File: config.mk
export PLATFORM = ihp-sg13g2
export DESIGN_NAME = data_bus_arbiter
export DESIGN_NICKNAME = d
export VERILOG_FILES = /design/src/rtl/data_bus_arbiter.sv
export SDC_FILE = /design/constraint.sdc
export NUM_CORES = 1
export LEC_CHECK = 0
export ABC_AREA = 1
export BUFFER_PORTS_ARGS = -buffer_cell sg13g2_buf_2
export CORE_ASPECT_RATIO = 1.5
export CORE_MARGIN = 22
export CORE_UTILIZATION = 41
export DETAILED_ROUTE_END_ITERATION = 8
export PLACE_DENSITY_LB_ADDON = 0.08
export SYNTH_ARGS = -nofsm -noshare
export SYNTH_HDL_FRONTEND = slang
export SYNTH_SLANG_ARGS = --single-unit
export TNS_END_PERCENT = 100
File: constraint.sdc
create_clock -name clk -period 1.3 [get_ports clk]
set_input_delay 0 -clock clk [delete_from_list [all_inputs] [get_ports clk]]
set_output_delay 0 -clock clk [all_outputs]
set_load 0.03 [all_outputs]
File: src/rtl/data_bus_arbiter.sv
// data_bus_arbiter
//   Shares one data bus between the CPU core and a DMA engine.
//   The core owns the bus by default; a DMA access takes two bus cycles
//   (setup, transfer) after the IDLE cycle in which it is granted, and the FSM
//   always returns to IDLE between DMA accesses.
//
//   Optional feature, enabled by defining ARB_STARVE_GUARD_EN:
//     a starve counter lets a DMA request that has waited STARVE_MAX IDLE
//     cycles win over a concurrent core request. Without the macro the core
//     has strict priority.
//
// Parameters
//   STARVE_MAX   IDLE cycles a DMA request may wait before it beats the core
// Ports
//   clk, reset                     clock, asynchronous active-low reset
//   core_addr/wdata/mode/reqw/reqs core bus request (mode 00 idle, 01 rd, 10 wr)
//   core_lock                      core in first cycle of a stalled load
//   core_rdata, core_wait          read data / stall to the core
//   dma_req, dma_addr/wdata/mode/reqw  DMA request (held until dma_ack)
//   dma_rdata, dma_ack             registered DMA read data / completion pulse
//   bus_addr/mode/reqw/reqs/wdata  shared bus drive
//   bus_rdata                      shared bus read data
module data_bus_arbiter #(
    parameter int unsigned STARVE_MAX = 8
) (
    input  logic        clk,
    input  logic        reset,
    input  logic [31:0] core_addr,
    input  logic [31:0] core_wdata,
    input  logic [1:0]  core_mode,
    input  logic [1:0]  core_reqw,
    input  logic        core_reqs,
    input  logic        core_lock,
    output logic [31:0] core_rdata,
    output logic        core_wait,
    input  logic        dma_req,
    input  logic [31:0] dma_addr,
    input  logic [31:0] dma_wdata,
    input  logic [1:0]  dma_mode,
    input  logic [1:0]  dma_reqw,
    output logic [31:0] dma_rdata,
    output logic        dma_ack,
    output logic [31:0] bus_addr,
    output logic [1:0]  bus_mode,
    output logic [1:0]  bus_reqw,
    output logic        bus_reqs,
    output logic [31:0] bus_wdata,
    input  logic [31:0] bus_rdata
);

    typedef enum logic [1:0] {
        IDLE      = 2'd0,
        DMA_SETUP = 2'd1,
        DMA_XFER  = 2'd2
    } state_t;

    state_t state;
    state_t state_nx;

    logic core_req;
    logic dma_rq;
    logic starve;
    logic grant;

    assign core_req = (core_mode != 2'b00);
    assign dma_rq   = dma_req && (dma_mode != 2'b00);

    // A grant is only decided in IDLE; core_lock protects the first cycle of
    // a stalled core load even against a starving DMA request.
    assign grant = (state == IDLE) && dma_rq && !core_lock && (!core_req || starve);

`ifdef ARB_STARVE_GUARD_EN
    localparam int unsigned CW = (STARVE_MAX < 1) ? 1 : $clog2(STARVE_MAX + 1);
    localparam logic [CW-1:0] CNT_MAX = CW'(STARVE_MAX);

    logic [CW-1:0] starve_cnt;

    always_ff @(posedge clk or negedge reset) begin
        if (!reset) begin
            starve_cnt <= '0;
        end else if ((state == IDLE) && dma_rq) begin
            if (grant) begin
                starve_cnt <= '0;
            end else if (starve_cnt != CNT_MAX) begin
                starve_cnt <= starve_cnt + 1'b1;
            end
        end
    end

    assign starve = (starve_cnt == CNT_MAX);
`else
    assign starve = 1'b0;
`endif

    // State register
    always_ff @(posedge clk or negedge reset) begin
        if (!reset) begin
            state <= IDLE;
        end else begin
            state <= state_nx;
        end
    end

    // Next-state logic
    always_comb begin
        state_nx = state;
        unique case (state)
            IDLE:      if (grant) state_nx = DMA_SETUP;
            DMA_SETUP: state_nx = DMA_XFER;
            DMA_XFER:  state_nx = IDLE;
            default:   state_nx = IDLE;
        endcase
    end

    // Output logic
    always_comb begin
        bus_addr   = core_addr;
        bus_wdata  = core_wdata;
        bus_mode   = core_mode;
        bus_reqw   = core_reqw;
        bus_reqs   = core_reqs;
        core_rdata = bus_rdata;
        core_wait  = 1'b0;
        dma_ack    = 1'b0;
        unique case (state)
            DMA_SETUP, DMA_XFER: begin
                bus_addr  = dma_addr;
                bus_wdata = dma_wdata;
                bus_mode  = dma_mode;
                bus_reqw  = dma_reqw;
                bus_reqs  = 1'b0;
                core_wait = core_req;
                dma_ack   = (state == DMA_XFER);
            end
            default: ;
        endcase
    end

    // DMA read data is captured on the edge that leaves DMA_XFER and held.
    always_ff @(posedge clk or negedge reset) begin
        if (!reset) begin
            dma_rdata <= '0;
        end else if ((state == DMA_XFER) && (dma_mode == 2'b01)) begin
            dma_rdata <= bus_rdata;
        end
    end

endmodule

==> metrics.md, run 1 <==
| Metric | Value |
|---|---|
| Status | `finished clean` |
| Multi-input gate area | `about 2400 um2` |
| Initial Util | `42.4%` |
| IO buf count | `307` |
| Seq/Total Area, Yosys | `36.6%` |
| DR vias/cell | `4.84` |
| Critical path launch point type | `input port` |
| Post-DP HPWL | `17.1 mm` |
| CP dominant cell by count | `dlygate4sd3_1` |
| Routed len/inst | `26.6 um` |
| Synth Cell Area | `4550 um2` |
| Dpl ws | `271 ps` |
| First-pass GRT wire length | `28.2 mm` |
| Max-Cap Viols | `0` |
| CP Launch Point | `core_lock` |
| Fmax | `786 MHz` |
| Min cycle time layout | `1270 ps` |
| Clock network latency to the later pin of the worst-skew pair | `220 ps` |
| Initial antenna violation count | `0` |
| Total gr overflow | `0` |
| Io pins | `308` |
| Leakage | `232 nW` |
| Nets | `927` |
| Commonest non-fill, non-tap cell in the layout | `buf_2` |
| Min-delay worst type | `input port to async pin` |
| First drt pass iteration count | `4` |
| Die width | `between 100 and 150 um` |
| Worst vdd ir | `between 0.007 and 0.008 V` |
| Syn-to-layout area delta | `75.4%` |
| Reg-to-Reg Start | `state[1]` |
| Final Wtd Congestion | `0.678` |
| Core area | `10,700 um2` |
| Worst slew margin | `91.0%` |
| Mean post-synth cell area | `approximately 11 um2` |
| Detailed Route WL | `20.2 mm` |
| DP Cell Count | `706` |
| Pins Over Slew Limit | `0` |
| # DRC | `0` |
| CTS Buf Count | `9` |
| Clock sinks | `34` |
| Period utilization | `97.9%` |
| P per Cell Area | `425 nW/um2` |
| Syn_nets | `582` |
| Crit-path cells | `dlygate4sd3_1, buf_2, nor2_1, dlygate4sd3_1, nand2_1, dlygate4sd3_1, nor3_2` |
| Final instance area | `roughly 8000 um2` |
| Slowest stage delay, CP | `a little under 400 ps` |
| Register area | `1670 um2` |
| Worst slew pin tran | `225 ps` |
| Setup Total Neg Slack | `0 ps` |
| Height of the die | `173 um` |
| WS Path Type | `input port to flip-flop` |
| Root Driver | `buf_4` |
| H-tree levels | `3` |
| Largest buffer count on any clock path | `2` |
| #FFs+latches synth | `34` |
| Vias in the first global route | `3,576` |
| Tap cell count | `0` |
| Final hold slack | `27.6 ps` |
| Inserted Diodes | `0` |
| Hold Violations, Final | `0` |
| Core Rows | `33` |
| Share of layout cells above drive strength 1 | `44.1%` |
| Drt initial violations | `about 170` |
| Synth area leader | `nand2_1` |
| Max-fanout violation count | `0` |
| Largest net degree at the start of global routing | `9` |
| Placed Area | `7190 um2` |
| Final WS setup | `27.8 ps` |
| Share of the synthesized area in the top cell type | `43.1%` |
| Synth top area cells | `nand2_1, dfrbpq_1, nand3_1` |
| Fillers | `about 540` |
| Final setup violation count | `0` |
| CTS tree | `done` |
| Syn Inst Count | `409` |
| GRT Total Usage | `11.8%` |
| RSZ-0062 raised after global routing | `false` |
| Fin Clk Skew | `roughly 3.0 ps` |
| Largest fanout on the critical path | `1` |
| Post-CTS Setup Repair Bufs | `0` |
| Commonest cells after routing, fill and taps aside | `buf_2, nand2_1, dlygate4sd3_1` |
| Critical Path RT | `about 1400 ps` |
| Final antenna-violating net count | `0` |
| Clk pin slew, worst setup/hold paths | `roughly 40 ps` |
| Total Power | `3.39 mW` |
| WP data arrival | `1360 ps` |
| Non-filler cells in the finished layout | `~760` |
| Final core utilization | `74.5%` |
| Slowest CP cell | `dlygate4sd3_1` |
| Syn. warnings | `1` |
| Via Count | `3,670` |
| Critical Path End Type | `flip-flop` |
| Netlist cell types | `15` |
| Die area | `~22,000 um2` |
-- power breakdown --
group	switching, mW	internal [mW]
Sequential	0.0496	1.63
Clock	0.249	0.267
Combinational	0.707	0.491
Total	1.01	2.38
-- registers in the layout, summed over array words and instances (netlist names) --
name,flops
state,2
dma_rdata,32
-- cell usage after synthesis --
cell type  number
buf_2          19
buf_4           2
dfrbpq_1       34
xnor2_1         1
buf_1          34
inv_1           4
nand2_1       270
nand3_1        32
nand2_2         1
nor3_1          1
buf_8           2
xor2_1          1
nor2_2          2
nor2_1          5
nor2b_1         1
-- critical path, delay by kind of cell --
family / cells / cell delay [ps]
AND/OR/NAND/NOR: 3 / 170
buffers and inverters: 4 / 1200
-- layer usage --
layer | vias to the layer above | part of all wire (%) | global-route usage, % | wire (um)
Metal4 | 3 | 2.3 | 0.266 | 473
Metal2 | 1662 | 54 | 30.4 | 10800
Metal5 | - | 0.079 | 0 | 16
Metal1 | 1934 | - | - | -
Metal3 | 71 | 44 | 17.9 | 8870
-- cell type report --
cell class / count / share of cell area, %
inverters: 4 / 0.273
flip-flops and latches: 34 / 20.9
repair buffers: 391 / 47.1
clock buffers: 9 / 1.64
clock inverters: 6 / 0.409
multi-input cells: 314 / 29.7
-- kinds of logic (layout without fill, tap and decap cells) --
logic type	after synthesis	in the layout	share of synthesized area, %
DFF	34	34	36.6
xor gates and xnor gates	2	2	0.638
and+or+nand+nor	312	312	51.4
buffers and inverters	61	410	11.4
-- worst paths after layout --
path                                  to  slack, ps  cells after the start
max in group asynchronous       state[1]        900                      3
min reg2reg                 dma_rdata[1]        290                      2
max reg2reg                dma_rdata[16]        340                      6
min in group clk            dma_rdata[1]         90                      5
min                        dma_rdata[25]         30                      1
max                             state[0]         30                      7
-- timing repair --
action / 4_1_cts / 5_1_grt
setup endpoints to repair: 0 / 44
endpoints found under the hold margin: 33 / 0
hold buffers: 37 / 0
resized for setup: 0 / 11
No activity file was read; power rests on OpenSTA's default activity.
==> inputs of run 2 (changes only) <==
Settings changed: SETUP_SLACK_MARGIN set to 0.05.
==> run 2 against run 1 <==
  * Clock-buffer cell count did not move
  * Power is 0.21% higher
  * Clock skew about the same
  * Maximum frequency grew 11%
  * Core utilization grew 0.42 points
  * Worst setup slack better by 120 ps
  * Largest cell class unchanged
==> metrics.md, run 2 (synthesis gave the netlist of run 1 again) <==
| Metric | Value |
|---|---|
| Clock network latency to the later pin of the worst-skew pair | `220 ps` |
| Tap cell count | `0` |
| CP Launch Point | `state[1]` |
| Critical Path RT | `1300 ps` |
| Routed len/inst | `26.6 um` |
| First-pass GRT wire length | `28.2 mm` |
| Commonest cells after routing, fill and taps aside | `buf_2, nand2_1, dlygate4sd3_1` |
| First drt pass iteration count | `4` |
| Min cycle time layout | `1150 ps` |
| Max-fanout violation count | `0` |
| Worst slew margin | `91.0%` |
| # DRC | `0` |
| Largest buffer count on any clock path | `2` |
| GRT Total Usage | `11.8%` |
| Share of layout cells above drive strength 1 | `between 40% and 50%` |
| Largest net degree at the start of global routing | `9` |
| CTS Buf Count | `9` |
| Critical path launch point type | `flip-flop` |
| WS Path Type | `flip-flop to output port` |
| Post-DP HPWL | `17.1 mm` |
| P per Cell Area | `between 400 and 500 nW/um2` |
| Die area | `22,500 um2` |
| Period utilization | `88.3%` |
| Initial Util | `between 40% and 50%` |
| Reg-to-Reg Start | `state[1]` |
| Via Count | `3,664` |
| Die width | `130 um` |
| Most flop-heavy register | `dma_rdata` |
| Slowest CP cell | `dfrbpq_1` |
| Largest register FFs | `32` |
| Inserted Diodes | `0` |
| Total gr overflow | `0` |
| Non-filler cells in the finished layout | `about 760` |
| Setup Total Neg Slack | `0 ps` |
| DP Cell Count | `a little over 700` |
| Final antenna-violating net count | `0` |
| Worst slew pin tran | `225 ps` |
| CTS tree | `done` |
| Fmax | `871 MHz` |
| Syn-to-layout area delta | `76.4%` |
| Root Driver | `buf_4` |
| Min-delay worst type | `input port to async pin` |
| Fin Clk Skew | `a little over 3 ps` |
| Commonest non-fill, non-tap cell in the layout | `buf_2` |
| RSZ-0062 raised after global routing | `true` |
| WP data arrival | `1150 ps` |
| Top flop regs | `dma_rdata: 32 flops, state: 2 flops` |
| CP dominant cell by count | `buf_2` |
| Hold Violations, Final | `0` |
| Core area | `10,700 um2` |
| Worst vdd ir | `approximately 0.0073 V` |
| Height of the die | `173 um` |
| Io pins | `308` |
| Clk pin slew, worst setup/hold paths | `approximately 40 ps` |
| Critical path's top delay family | `buffers and inverters` |
| IO buf count | `307` |
| Max-Cap Viols | `0` |
| Final Wtd Congestion | `0.678` |
| Leakage | `229 nW` |
| Status | `finished clean` |
| Crit-path cells | `xor2_1, buf_2, buf_2, nand2_1, nand2_1, buf_2` |
| Final WS setup | `152 ps` |
| H-tree levels | `3` |
| Vias in the first global route | `3,581` |
| Final setup violation count | `0` |
| Worst Path Buf+Inv | `3` |
| Pins Over Slew Limit | `0` |
| Largest fanout on the critical path | `8` |
| DR vias/cell | `4.81` |
| Clock sinks | `34` |
| Core Rows | `33` |
| Initial antenna violation count | `0` |
| Detailed Route WL | `20.2 mm` |
| Slowest stage delay, CP | `220 ps` |
| Fillers | `about 550` |
| Critical Path End Type | `output port` |
| Drt initial violations | `168` |
| Dpl ws | `271 ps` |
| Nets | `931` |
## run 2: through the flow
stage	hold slack, ps	power, mW	cell area [um2]	utilization [%]
after floorplan	97.0	2.27	4550	-
after global placement	168	2.80	7190	67.1
after detailed placement	167	2.82	7190	67.1
after CTS	18.3	3.40	7980	74.4
after global routing	14.6	3.54	8030	74.9
final	28.8	3.40	8030	74.9
## run 2: power breakdown
group	switching (mW)	total (mW)	internal, mW
logic	0.708	1.20	0.496
clock network	0.249	0.516	0.267
registers	0.0496	1.68	1.63
## run 2: area by class of cell
type / instances / area (um2) / area share (%)
Clock buffer: 9 / 131 / 1.63
Clock inverter: 6 / 32.7 / 0.407
Timing Repair Buffer: 395 / 3810 / 47.4
Inverter: 4 / 21.8 / 0.271
Sequential cell: 34 / 1670 / 20.8
Multi-Input combinational cell: 314 / 2370 / 29.5
## run 2: what timing repair did
| action | CTS | global route |
|---|---|---|
| cloned | 0 | 0 |
| pin swaps | 0 | 2 |
| hold endpoints to repair | 33 | 0 |
| setup buffers | 0 | 3 |
| resized for setup | 3 | 13 |
| endpoints found under the setup margin | 9 | 56 |
| hold buffers | 38 | 0 |
## run 2: routing by layer
metal   GRT usage, %  up-vias  share of wire, %  wire [um]
Metal4         0.266        0               2.2        436
Metal3          17.9       62                44       8920
Metal5             0        -                 0          0
Metal1             -     1942                 -          -
Metal2          30.5     1660                54      10900
## run 2: path summary, 6_finish.rpt
check                                 to  cells past startpoint  slack [ps]
max reg2reg                dma_rdata[16]                      6         350
max                        bus_wdata[21]                      6         150
min in group clk            dma_rdata[1]                      5          90
max in group asynchronous       state[1]                      3         900
min                        dma_rdata[25]                      1          30
min reg2reg                 dma_rdata[1]                      2         290
==> inputs of run 3 (changes only) <==
Settings changed: CORE_ASPECT_RATIO 1.5 to not set.
==> run 3 against run 2 <==
  * Routed wire length up 1.6%
  * Non-clock buffer count down 2
  * Worst setup slack worse by 7.4 ps
  * Hold slack worse by 2.6 ps
  * Clock-buffer cell count unchanged
==> metrics.md, run 3 (synthesis gave the netlist of run 1 again) <==
| Metric | Value |
|---|---|
| Status | `finished clean` |
| Final instance area | `8120 um2` |
| WP data arrival | `1160 ps` |
| P per Cell Area | `421 nW/um2` |
| Clk pin slew, worst setup/hold paths | `40 ps` |
| CTS tree | `done` |
| Clock sinks | `34` |
| Clock network latency to the later pin of the worst-skew pair | `approximately 210 ps` |
| Final antenna-violating net count | `0` |
| Total gr overflow | `0` |
| DR vias/cell | `4.90` |
| Post-DP HPWL | `17.4 mm` |
| Largest register FFs | `32` |
| Placed Area | `between 7000 and 8000 um2` |
| Critical path launch point type | `flip-flop` |
| Drt initial violations | `about 180` |
| Core area | `10,700 um2` |
| Fin Clk Skew | `4.07 ps` |
| Setup Total Neg Slack | `0 ps` |
| Detailed Route WL | `20.6 mm` |
| Final setup violation count | `0` |
| Final Wtd Congestion | `0.684` |
| Slowest stage delay, CP | `~220 ps` |
| Crit-path cells | `xnor2_1, buf_2, buf_2, buf_4, nand2_1, nand2_1, buf_2` |
| First-pass GRT wire length | `28.9 mm` |
| Height of the die | `around 150 um` |
| CTS Buf Count | `9` |
| # DRC | `0` |
| Initial Util | `42.4%` |
| Commonest non-fill, non-tap cell in the layout | `buf_2` |
| Pins Over Slew Limit | `0` |
| Critical Path End Type | `output port` |
| Leakage | `about 230 nW` |
| H-tree levels | `3` |
| Largest buffer count on any clock path | `2` |
| Largest fanout on the critical path | `8` |
| Worst vdd ir | `0.00831 V` |
| Vias in the first global route | `3,748` |
| Via Count | `3,724` |
| Die width | `~150 um` |
| Nets | `a little over 900` |
| Max-Cap Viols | `0` |
| Period utilization | `88.9%` |
| Tap cell count | `0` |
| Final WS setup | `145 ps` |
| Root Driver | `buf_4` |
| Slowest CP cell | `dfrbpq_1` |
| Min cycle time layout | `1160 ps` |
| Dpl ws | `between 150 and 200 ps` |
| First drt pass iteration count | `4` |
| Critical Path RT | `1300 ps` |
| WS Path Type | `flip-flop to output port` |
| Max-fanout violation count | `0` |
| RSZ-0062 raised after global routing | `false` |
| Routed len/inst | `27.1 um` |
| Io pins | `between 300 and 400` |
| Fmax | `approximately 870 MHz` |
| Most flop-heavy register | `dma_rdata` |
| Min-delay worst type | `input port to async pin` |
| CP dominant cell by count | `buf_2` |
| Commonest cells after routing, fill and taps aside | `buf_2, nand2_1, dlygate4sd3_1` |
| Inserted Diodes | `0` |
| Hold Violations, Final | `0` |
| Worst slew margin | `90.6%` |
| Worst slew pin tran | `235 ps` |
| Core Rows | `27` |
| Non-filler cells in the finished layout | `760` |
| Die area | `22,300 um2` |
| GRT Total Usage | `12.2%` |
| Initial antenna violation count | `0` |
| Syn-to-layout area delta | `78.4%` |
| Fillers | `495` |
| Largest net degree at the start of global routing | `9` |
| Share of layout cells above drive strength 1 | `44.3%` |
| Top flop regs | `dma_rdata: 32 flops, state: 2 flops` |
| DP Cell Count | `~700` |
| IO buf count | `307` |
[run 3: cell count changes in the layout (fill, tap and decap cells not counted)]
cell   delta
buf_4     +1
buf_2     -9
buf_8     +7
buf_1     -1
[run 3: per-layer routing]
layer | GRT usage (%) | vias up | wire [um]
Metal5 | 0 | - | 0
Metal4 | 0.0422 | 0 | 722
Metal3 | 19.9 | 130 | 9510
Metal2 | 30.2 | 1653 | 10300
Metal1 | - | 1941 | -
[run 3: through the flow]
stage,power [mW],utilization (%),hold WS [ps]
4_1_cts,3.42,75.4,31.6
5_1_grt,3.56,75.6,16.0
3_5_place_dp,2.83,67.6,168
2_1_floorplan,2.27,-,97.0
6_report,3.42,75.6,26.2
3_3_place_gp,2.81,67.5,168
[run 3: power breakdown]
| part | switching (mW) | internal, mW | total [mW] |
|---|---|---|---|
| logic | 0.708 | 0.509 | 1.22 |
| registers | 0.0519 | 1.63 | 1.68 |
| clock network | 0.256 | 0.267 | 0.523 |
[run 3: worst max-delay path, delay by kind of cell, from the launching register on]
kind / cells / cell delay [ps]
flip-flops: 1 / 220
XOR/XNOR: 1 / 110
AND/OR/NAND/NOR: 2 / 110
buffers and inverters: 4 / 510
[run 3: worst paths after layout]
path | startpoint | to | slack, ps | cells after the start
worst min register to register | dma_rdata[7] | dma_rdata[7] | 290 | 2
min in group clk | dma_mode[0] | dma_rdata[22] | 120 | 5
max in group asynchronous | reset | dma_rdata[6] | 960 | 2
worst max register to register | state[1] | dma_rdata[11] | 240 | 6
worst min-delay path | reset | dma_rdata[22] | 30 | 1
worst max-delay path | state[1] | bus_wdata[19] | 140 | 7
[run 3: final cells by class]
class	count	area (um2)	area share, %
multi-input combinational	314	2370	29.2
timing repair buffer	393	3900	48.0
inverter	4	21.8	0.268
clock buffer	9	131	1.61
clock inverter	6	32.7	0.402
sequential	34	1670	20.5
[run 3: repair_timing]
action                                  in CTS  in global routing
pin swaps                                    2                  0
endpoints found under the setup margin      56                 40
resized for setup                            1                  8
setup buffers                                5                  0
hold buffers                                38                  0
hold endpoints to repair                    33                  0
gates cloned                                 0                  0
